[config.mk]
export PLATFORM = ihp-sg13g2
export DESIGN_NAME = ram32_byte_bridge
export DESIGN_NICKNAME = d
export VERILOG_FILES = /design/src/rtl/ram32_byte_bridge.sv
export SDC_FILE = /design/constraint.sdc
export NUM_CORES = 1
export LEC_CHECK = 0
export BUFFER_PORTS_ARGS = -buffer_cell sg13g2_buf_1
export CORE_MARGIN = 20
export CORE_UTILIZATION = 46
export DETAILED_ROUTE_END_ITERATION = 7
export GPL_ROUTABILITY_DRIVEN = 0
export PLACE_DENSITY_LB_ADDON = 0.08
export SYNTH_ARGS = -nofsm -noshare
export SYNTH_HDL_FRONTEND = slang
export SYNTH_SLANG_ARGS = --single-unit
export TNS_END_PERCENT = 1
[constraint.sdc]
create_clock -name CLK -period 2.48 [get_ports CLK]
set_input_delay 0.248 -clock CLK [delete_from_list [all_inputs] [get_ports CLK]]
set_output_delay 0.248 -clock CLK [all_outputs]
set_load 0.05 [all_outputs]
[src/rtl/ram32_byte_bridge.sv]
// Byte-serial valid/ready front end driving a single 32x32 RAM macro port.
// Define RAM32_BRIDGE_BYTE_MASK_EN to append a byte-lane mask byte to writes.
module ram32_byte_bridge #(
  parameter int AW = 5,
  parameter int DW = 32
) (
  input  logic          CLK,
  input  logic          RST_N,
  input  logic [7:0]    in_data,
  input  logic          in_valid,
  output logic          in_ready,
  output logic [7:0]    out_data,
  output logic          out_valid,
  input  logic          out_ready,
  output logic          busy,
  output logic          wr_done,
  output logic          ram_en,
  output logic [3:0]    ram_we,
  output logic [AW-1:0] ram_addr,
  output logic [DW-1:0] ram_di,
  input  logic [DW-1:0] ram_do
);

  typedef enum logic [2:0] {
    S_IDLE,
    S_WDATA,
    S_WMASK,
    S_MEM,
    S_CAPT,
    S_RDATA
  } state_e;

  state_e        state_q;
  logic [AW-1:0] addr_q;
  logic          rw_q;
  logic [1:0]    cnt_q;
  logic [DW-1:0] wdata_q;
  logic [DW-1:0] shift_q;
  logic          ram_en_q;
  logic [3:0]    ram_we_q;
  logic          wr_done_q;

  logic in_fire;
  logic out_fire;
  logic unused_cmd;

  assign in_ready  = (state_q == S_IDLE)
                   | (state_q == S_WDATA)
                   | (state_q == S_WMASK);
  assign out_valid = (state_q == S_RDATA);
  assign busy      = (state_q != S_IDLE);
  assign in_fire   = in_valid & in_ready;
  assign out_fire  = out_valid & out_ready;

  assign out_data  = shift_q[7:0];
  assign ram_en    = ram_en_q;
  assign ram_we    = ram_we_q;
  assign wr_done   = wr_done_q;
  assign ram_addr  = addr_q;
  assign ram_di    = wdata_q;

  // command bits [6:5] carry no meaning
  assign unused_cmd = ^in_data[6:5];

  always_ff @(posedge CLK or negedge RST_N) begin
    if (!RST_N) begin
      state_q   <= S_IDLE;
      addr_q    <= '0;
      rw_q      <= 1'b0;
      cnt_q     <= 2'd0;
      wdata_q   <= '0;
      shift_q   <= '0;
      ram_en_q  <= 1'b0;
      ram_we_q  <= 4'h0;
      wr_done_q <= 1'b0;
    end else begin
      ram_en_q  <= 1'b0;
      ram_we_q  <= 4'h0;
      wr_done_q <= 1'b0;
      unique case (state_q)
        S_IDLE: begin
          if (in_fire) begin
            addr_q <= in_data[AW-1:0];
            rw_q   <= in_data[7];
            cnt_q  <= 2'd0;
            if (in_data[7]) begin
              state_q <= S_WDATA;
            end else begin
              state_q  <= S_MEM;
              ram_en_q <= 1'b1;
            end
          end
        end
        S_WDATA: begin
          if (in_fire) begin
            wdata_q[{cnt_q, 3'b000} +: 8] <= in_data;
            cnt_q <= cnt_q + 2'd1;
            if (cnt_q == 2'd3) begin
`ifdef RAM32_BRIDGE_BYTE_MASK_EN
              state_q <= S_WMASK;
`else
              state_q   <= S_MEM;
              ram_en_q  <= 1'b1;
              ram_we_q  <= 4'hF;
              wr_done_q <= 1'b1;
`endif
            end
          end
        end
        S_WMASK: begin
          if (in_fire) begin
            state_q   <= S_MEM;
            ram_en_q  <= 1'b1;
            ram_we_q  <= in_data[3:0];
            wr_done_q <= 1'b1;
          end
        end
        S_MEM: begin
          state_q <= rw_q ? S_IDLE : S_CAPT;
        end
        S_CAPT: begin
          shift_q <= ram_do;
          cnt_q   <= 2'd0;
          state_q <= S_RDATA;
        end
        S_RDATA: begin
          if (out_fire) begin
            shift_q <= {8'h00, shift_q[DW-1:8]};
            cnt_q   <= cnt_q + 2'd1;
            if (cnt_q == 2'd3) state_q <= S_IDLE;
          end
        end
        default: state_q <= S_IDLE;
      endcase
    end
  end

endmodule

==> flow_metrics.tcl, run 1 <==
set metrics [dict create \
    ys_types 26 \
    antenna_found_initial 0 \
    yosysSeqAreaShare_pct 60.0 \
    pre_cts_ws_ns 1.00 \
    grt_pass1_wl_um 19000 \
    wl_metal2_um 6550 \
    max_freq_ghz 0.622 \
    synth_nets 317 \
    nNetsFinal 436 \
    core_um2 14000 \
    cp_max_fo 8 \
    synth_mux_area_share_pct 23.9 \
    peakVddDrop_mv 6.32 \
    nWellTaps 0 \
    ctsResizeCount 0 \
    cts_tree "done" \
    final_design_area_no_fill_um2 7660 \
    die_x_um 160 \
    grt_max_degree 17 \
    drv_fanout 1 \
    synth_comb_area_leader "multiplexers" \
    port_buffers 97 \
    finClkSkew_ns 0.0107 \
    fin_crit_ns 1.61 \
    fin_cells 405 \
    fin_util_pct 54.7 \
    dr_wl_metal4_um 101 \
    max-cap-violations 0 \
    dr.first_iter.drc_count 135 \
    p_leak_nw 441 \
    clk_pin_slew_ns 0.04 \
    relSlewSlack_pct 72.9 \
    setup_slack_ns 0.873 \
    clock_latency_ns 0.34 \
    grt_pass1_vias 2657 \
    initial_utilization_pct 47.2 \
    layout-drive-gt1-share_pct 5.68 \
    firstDrtPassIters 4 \
    worstMarginPinSlew_ns 0.679 \
    synth-xor-area-share_pct 0 \
    crit_arrival_ns 1.36 \
    cp-end-kind "output port" \
    wire_per_inst_um 30.1 \
    rsz0062_at_grt "false" \
    grt-ovfl-total 0 \
    drc 0 \
    synth_seq_cells 81 \
    crit_type "flop to output port" \
    antenna_cells 0 \
    cts_max_level 4 \
    die_h_um 160 \
    min_path_type "input pin to flop" \
    area_delta_synth_final_pct 15.9 \
    ant_nets 0 \
    violations "fanout limit" \
    tns_ns 0 \
    cts_setup_buffers 0 \
    synth_compound_area_share_pct 3.73 \
    drv_slew 0 \
    die_area_um2 25600 \
    ys_warn_count 1 \
    rows 31 \
    dpl_cell_area_um2 7190 \
    final_hold_viol_count 0 \
    ios 98 \
    finalWirelength_um 12200 \
    avgSynthCellArea_um2 24.2 \
    dp_cells 373 \
    synth_ff_type "dfrbpq_1" \
    post-route-period-util_pct 64.8 \
    yosys.area_share.simple_pct 6.07 \
    power_density_nw_per_um2 722 \
    viasPerCell 5.74 \
    grt_usage_pct 6.73 \
    wl_metal3_um 5540 \
    hpwl_um 9320 \
    mappedNetlistArea_um2 6610 \
    status "complete, but fails checks" \
    hold_buffers 0 \
    clock_sinks 81 \
    cts_buffers 17 \
    cts_buffer_depth 2 \
    critPathRequiredTime_ns 2.23 \
    setup_viol 0 \
    start_kind "flop" \
    total_power_mw 5.53 \
    syn_inst 273 \
    clockRootBuffer "buf_4" \
    vias 2323 \
    hold_ws_ns 0.0845 \
]
-- layout make-up --
type / instances / area [um^2]
Fill cell: 754 / 6340
Sequential cell: 81 / 3970
Multi-Input combinational cell: 153 / 2230
Timing Repair Buffer: 125 / 916
Clock buffer: 17 / 392
Clock inverter: 15 / 81.6
Inverter: 14 / 76.2
-- flip-flops by register name, indices dropped and copies added (netlist names) --
signal and cells:
state_q 3, ram_addr 5, ram_en 1, ram_di 32
rw_q 1, cnt_q 2, wr_done 1, shift_q 32
ram_we 4
-- path summary, 6_finish.rpt --
path	startpoint	endpoint	slack, ns	cells after the start
worst max-delay path	state_q[2]	out_valid	0.87	4
worst min-delay path	ram_do[24]	shift_q[24]	0.08	3
worst max register to register	state_q[2]	shift_q[9]	1.02	6
worst min register to register	shift_q[27]	shift_q[27]	0.30	2
max in group asynchronous	RST_N	shift_q[27]	1.62	4
min in group asynchronous	RST_N	ram_di[26]	0.20	1
-- where the power goes --
group	internal [mW]	switching, mW
registers	2.61	0.201
clock network	0.505	0.366
logic	0.708	1.14
-- critical path: stages, from the launching register on --
cell      delay [ns]
dfrbpq_1        0.24
buf_1           0.18
nand3b_1        0.30
inv_1           0.08
buf_1           0.22
-- per-layer routing --
layer | global-route usage (%) | up-vias | part of all wire (%)
Metal2 | 16.8 | 1038 | 54
Metal3 | 10.8 | 16 | 45
Metal1 | - | 1269 | -
Metal4 | 0 | 0 | 0.83
Metal5 | 0 | - | 0
-- layout by cell type (no fill, tap or decap), drive strengths merged --
cell,n
or3,1
mux2,87
nand4,9
nand3b,2
a21o,1
nor2b,6
nand3,6
nor2,2
a21oi,9
o21ai,15
inv,29
dfrbpq,81
and2,1
or4,2
nand2,7
and3,1
a22oi,1
nand2b,3
buf,142
-- cell families (layout without fill, tap and decap cells) --
| kind of cell | after synthesis | after routing |
|---|---|---|
| AOI/OAI and AO/OA | 26 | 26 |
| DFF | 81 | 81 |
| muxes | 87 | 87 |
| buffers and inverters | 39 | 171 |
| and+or+nand+nor | 40 | 40 |
-- synth_stat cells (2+ instances only) --
| master | count | area (um^2) |
|---|---|---|
| mux2_1 | 87 | 1580 |
| dfrbpq_1 | 81 | 3970 |
| o21ai_1 | 15 | 136 |
| inv_1 | 14 | 76.2 |
| buf_1 | 9 | 65.3 |
| nand4_1 | 9 | 98.0 |
| a21oi_1 | 8 | 72.6 |
| buf_8 | 7 | 165 |
| nand2_1 | 7 | 50.8 |
| nand3_1 | 6 | 54.4 |
| buf_4 | 5 | 72.6 |
| nor2b_1 | 5 | 45.4 |
| buf_2 | 4 | 36.3 |
| nand2b_1 | 2 | 18.1 |
| nand3b_1 | 2 | 25.4 |
| or4_1 | 2 | 29.0 |
Power figures use the tool's default switching activity.
==> run 2, diff against run 1 <==
ABC_AREA = 1   (was default)
clock period = 1.65 ns   (was 2.48 ns; I/O delays follow)
==> run 2 against run 1 <==
Against the previous run:
- the flow still finishes with violations (fanout limit)
- die area up 3.5%
- clock-buffer cell count unchanged
- critical path depth grew 1
- combinational power grew 39%
- via count up 30%
- clock power is 48% higher
- largest power group unchanged
==> flow_metrics.tcl, run 2 <==
set metrics [dict create \
    status "complete, but fails checks" \
    violations "fanout limit" \
    relSlewSlack_pct 87.4 \
    finalWirelength_um 13100 \
    grt_max_degree 17 \
    crit_end "out_valid" \
    drv_slew 0 \
    synth_top_area_share_pct 57.4 \
    worstMarginPinSlew_ns 0.315 \
    die_h_um 163 \
    hold_start "in_data[6]" \
    dr_wl_metal4_um 41 \
    critPathRequiredTime_ns 1.48 \
    max_freq_ghz 0.700 \
    synth_common_cells "nand2_1, dfrbpq_1, o21ai_1" \
    yosysMostFrequentCell "nand2_1" \
    clockRootBuffer "buf_4" \
    layout-drive-gt1-share_pct 12.2 \
    final_hold_viol_count 0 \
    ios 98 \
    crit_type "flop to output port" \
    wl_metal2_um 6710 \
    vias 3014 \
    cts_buffers 17 \
    wire_per_inst_um 22.7 \
    cts_buffer_depth 2 \
    viasPerCell 5.24 \
    grt-ovfl-total 0 \
    synth_seq_cells 81 \
    cpMaxStageDelayCell "dfrbpq_1" \
    ctsResizeCount 0 \
    grt_pass1_wl_um 20800 \
    firstDrtPassIters 4 \
    wl_metal3_um 6300 \
    die_area_um2 26400 \
    post-route-period-util_pct 86.6 \
    cts_tree "done" \
    min_path_type "input pin to flop" \
    clk_pin_slew_ns 0.03 \
    mappedNetlistArea_um2 6920 \
    crit_arrival_ns 1.26 \
    crit_start "state_q[1]" \
    ys_warn_count 1 \
    synth_nets 472 \
    clock_sinks 81 \
    initial_utilization_pct 48.2 \
    timing.rr.start "state_q[1]" \
    rsz0062_at_grt "false" \
    grt_pass1_vias 3282 \
    antenna_found_initial 0 \
    cp_max_fo 8 \
    final_common_cell "buf_1" \
    ant_nets 0 \
    fin_crit_ns 1.43 \
    drc 0 \
    cp-end-kind "output port" \
    synth_largest_area_cell "dfrbpq_1" \
    syn_inst 428 \
    rows 31 \
    port_buffers 97 \
    antenna_cells 0 \
    dr.first_iter.drc_count 115 \
    area_delta_synth_final_pct 18.4 \
    hpwl_um 10300 \
    finClkSkew_ns 0.00482 \
    r2r_slack_ns 0.32 \
    die_x_um 163 \
    synth_ff_type "dfrbpq_1" \
    tns_ns 0 \
    cts_max_level 4 \
    clock_latency_ns 0.34 \
    r2r_end "shift_q[1]" \
    cpPeakStageDelay_ns 0.27 \
    core_um2 14300 \
    reg2regPathDepth 7 \
    total_power_mw 7.96 \
    p_leak_nw 420 \
    peakVddDrop_mv 22.4 \
    path_cells "inv_4 > nand3_1 > buf_1 > inv_1 > buf_8" \
    start_kind "flop" \
    yosysSeqAreaShare_pct 57.4 \
    ys_types 22 \
    nWellTaps 0 \
    avgSynthCellArea_um2 16.2 \
    power_density_nw_per_um2 972 \
    synth.area.top_cells "dfrbpq_1, nand2_1, o21ai_1" \
    nNetsFinal 606 \
    layout_common_cells "buf_1, nand2_1, dfrbpq_1, o21ai_1, inv_1" \
    max-cap-violations 0 \
    grt_usage_pct 6.98 \
    drv_fanout 1 \
    setup_viol 0 \
]
## run 2: power breakdown
group          switching (mW)  internal, mW
registers               0.294          3.81
clock network           0.534         0.758
logic                    1.87         0.699
total                    2.69          5.26
## run 2: cell type report
type / instances / area, um^2
Sequential cell: 81 / 3970
Timing Repair Buffer: 146 / 1160
Fill cell: 835 / 6150
Clock buffer: 17 / 392
Clock inverter: 15 / 81.6
Multi-Input combinational cell: 274 / 2340
Inverter: 42 / 241
## run 2: critical path, delay by kind of cell, from the launching register on
| family | cells | cell delay [ns] |
|---|---|---|
| DFF | 1 | 0.27 |
| buffers and inverters | 4 | 0.40 |
| and+or+nand+nor | 1 | 0.25 |
## run 2: routing by layer
layer / vias to the layer above / share of wire [%] / track usage [%]
Metal1: 1684 / - / -
Metal2: 1321 / 51 / 16.6
Metal3: 9 / 48 / 11.8
Metal4: 0 / 0.31 / 0
Metal5: - / 0 / 0
## run 2: worst min path at each step
| stage | end | slack, ns | cells after the start |
|---|---|---|---|
| finish | ram_di[14] | 0.08 | 3 |
| CTS | shift_q[26] | 0.00002 | 3 |
| global route | ram_di[14] | 0.05 | 3 |
| global placement | ram_di[26] | 0.28 | 2 |
| detailed placement | shift_q[30] | 0.28 | 2 |
| floorplan | cnt_q[0] | 0.26 | 0 |
## run 2: per-stage QoR
stage          hold WS (ns)  std cells  setup slack [ns]  utilization [%]  instance area [um^2]
3_3_place_gp          0.275        536             0.359             53.0                  7600
4_1_cts           0.0000198        574             0.202             57.0                  8170
6_report             0.0765        575             0.222             57.1                  8190
2_1_floorplan         0.262        428             0.673                -                  6920
3_5_place_dp          0.278        536             0.340             53.0                  7600
5_1_grt              0.0520        575            0.0914             57.1                  8190
## run 2: what timing repair did
action | in CTS | in global routing
hold buffers | 6 | 1
hold endpoints to repair | 6 | 1
setup endpoints to repair | 0 | 0
setup buffers | 0 | 0
## run 2: logic make-up (layout without fill, tap and decap cells)
kind of cell	after synthesis	in the layout	share of synthesized area, %
AND/OR/NAND/NOR	206	206	24.9
flip-flops	81	81	57.4
buffers and inverters	73	220	8.74
AO/OA/AOI/OAI	68	68	9.00
==> run 3, diff against run 2 <==
clock period = 1.5 ns   (was 1.65 ns; I/O delays follow)
==> run 3 against run 2 <==
Against the previous run:
- the flow still finishes with violations (fanout limit)
- utilization rose by 0.15 points
- sequential share of layout area shrank 0.13 points
- critical endpoint is now shift_q[4]
- combinational power increased by 9.7%
- critical path type is now flop to flop
- non-clock buffer count grew 4
==> flow_metrics.tcl, run 3 (synthesis gave the netlist of run 2 again) <==
set metrics [dict create \
    core_um2 14300 \
    die_area_um2 26400 \
    drv_fanout 1 \
    port_buffers 97 \
    setup_viol 0 \
    dr.first_iter.drc_count 126 \
    crit_start "state_q[1]" \
    violations "fanout limit" \
    r2r_end "shift_q[4]" \
    nNetsFinal 610 \
    layout-drive-gt1-share_pct 12.3 \
    cpPeakStageDelay_ns 0.29 \
    drc 0 \
    ant_nets 0 \
    rows 31 \
    final_common_cell "buf_1" \
    max_freq_ghz 0.726 \
    die_x_um 163 \
    r2r_slack_ns 0.12 \
    min_path_type "input pin to flop" \
    antenna_cells 0 \
    final_design_area_no_fill_um2 8210 \
    hpwl_um 10400 \
    area_delta_synth_final_pct 18.7 \
    status "complete, but fails checks" \
    hold_ws_ns 0.0758 \
    crit_end "shift_q[4]" \
    clock_sinks 81 \
    reg2regPathDepth 10 \
    clockRootBuffer "buf_4" \
    path_cells "inv_4 > nand3_1 > buf_1 > buf_1 > buf_2 > buf_1 > nand2_1 > o21ai_1 > nand2_2 > nand2_1" \
    drv_slew 0 \
    dp_cells 539 \
    ios 98 \
    nWellTaps 0 \
    grt_pass1_wl_um 20500 \
    max-cap-violations 0 \
    clock_latency_ns 0.32 \
    viasPerCell 5.26 \
    dpl_cell_area_um2 7610 \
    cts_buffers 17 \
    crit_arrival_ns 1.58 \
    cts_max_level 4 \
    cp_max_fo 8 \
    grt_pass1_vias 3247 \
    cts_tree "done" \
    antenna_found_initial 0 \
    timing.rr.start "state_q[1]" \
    tns_ns 0 \
    fin_crit_ns 1.38 \
    power_density_nw_per_um2 1070 \
    grt-ovfl-total 0 \
    crit_type "flop to flop" \
    cpMaxStageDelayCell "dfrbpq_1" \
    grt_max_degree 17 \
    critPathRequiredTime_ns 1.71 \
    wire_per_inst_um 22.6 \
    fin_cells 579 \
    final_hold_viol_count 0 \
    cp-end-kind "flop" \
    layout_common_cells "buf_1, nand2_1, dfrbpq_1, o21ai_1, inv_1" \
    grt_usage_pct 6.90 \
    die_h_um 163 \
    relSlewSlack_pct 86.8 \
    total_power_mw 8.75 \
    peakVddDrop_mv 16.4 \
    finClkSkew_ns 0.00323 \
    firstDrtPassIters 4 \
    start_kind "flop" \
    rsz0062_at_grt "false" \
    vias 3044 \
    clk_pin_slew_ns 0.04 \
    crit_path_frequent_cell "buf_1" \
    finalWirelength_um 13100 \
    post-route-period-util_pct 91.8 \
    cts_buffer_depth 2 \
    initial_utilization_pct 48.2 \
    p_leak_nw 417 \
    hold_start "ram_do[31]" \
    worstMarginPinSlew_ns 0.330 \
]
==> run 3: worst max-delay path, delay by kind of cell, from the launching register on <==
kind	cells	cell delay [ns]
buffers and inverters	5	0.66
and+or+nand+nor	4	0.26
AOI/OAI and AO/OA	1	0.06
DFF	1	0.29
==> run 3: per-stage QoR <==
stage                     utilization, %  setup WS (ns)
after floorplan                        -          0.529
after global placement              53.1          0.254
after detailed placement            53.1          0.194
after CTS                           57.1         0.0785
after global routing                57.2         0.0257
final                               57.2          0.124
==> run 3: final cells by class <==
| cell class | instances | area [um^2] |
|---|---|---|
| Fill cell | 830 | 6130 |
| Multi-Input combinational cell | 274 | 2340 |
| Timing Repair Buffer | 150 | 1180 |
| Inverter | 42 | 241 |
| Clock inverter | 15 | 81.6 |
| Clock buffer | 17 | 392 |
| Sequential cell | 81 | 3970 |
==> run 3: per-layer routing <==
layer   track usage (%)  wire [um]  vias to the layer above
Metal1                -          -                     1690
Metal2             16.5       6840                     1336
Metal3             11.7       6200                       18
Metal4                0         44                        0
Metal5                0          0                        -
==> run 3: how the worst min path moves through the flow <==
stage | end | slack, ns | depth (start not counted)
6_report | shift_q[31] | 0.08 | 4
5_1_grt | ram_di[6] | 0.06 | 3
4_1_cts | shift_q[28] | 0.006 | 3
3_5_place_dp | shift_q[31] | 0.28 | 2
3_3_place_gp | ram_di[26] | 0.28 | 2
2_1_floorplan | cnt_q[0] | 0.25 | 0
==> run 3: timing repair <==
item                                    4_1_cts  5_1_grt
endpoints found under the setup margin        1        1
gates resized for setup                       0        1
endpoints found under the hold margin         6        1
pin swaps                                     1        0
hold buffers                                  6        1
setup buffers                                 1        0
==> run 3: where the power goes <==
| group | total (mW) | switching (mW) | internal, mW |
|---|---|---|---|
| clock | 1.41 | 0.578 | 0.832 |
| sequential | 4.52 | 0.329 | 4.19 |
| combinational | 2.82 | 2.04 | 0.776 |
| total | 8.75 | 2.95 | 5.80 |
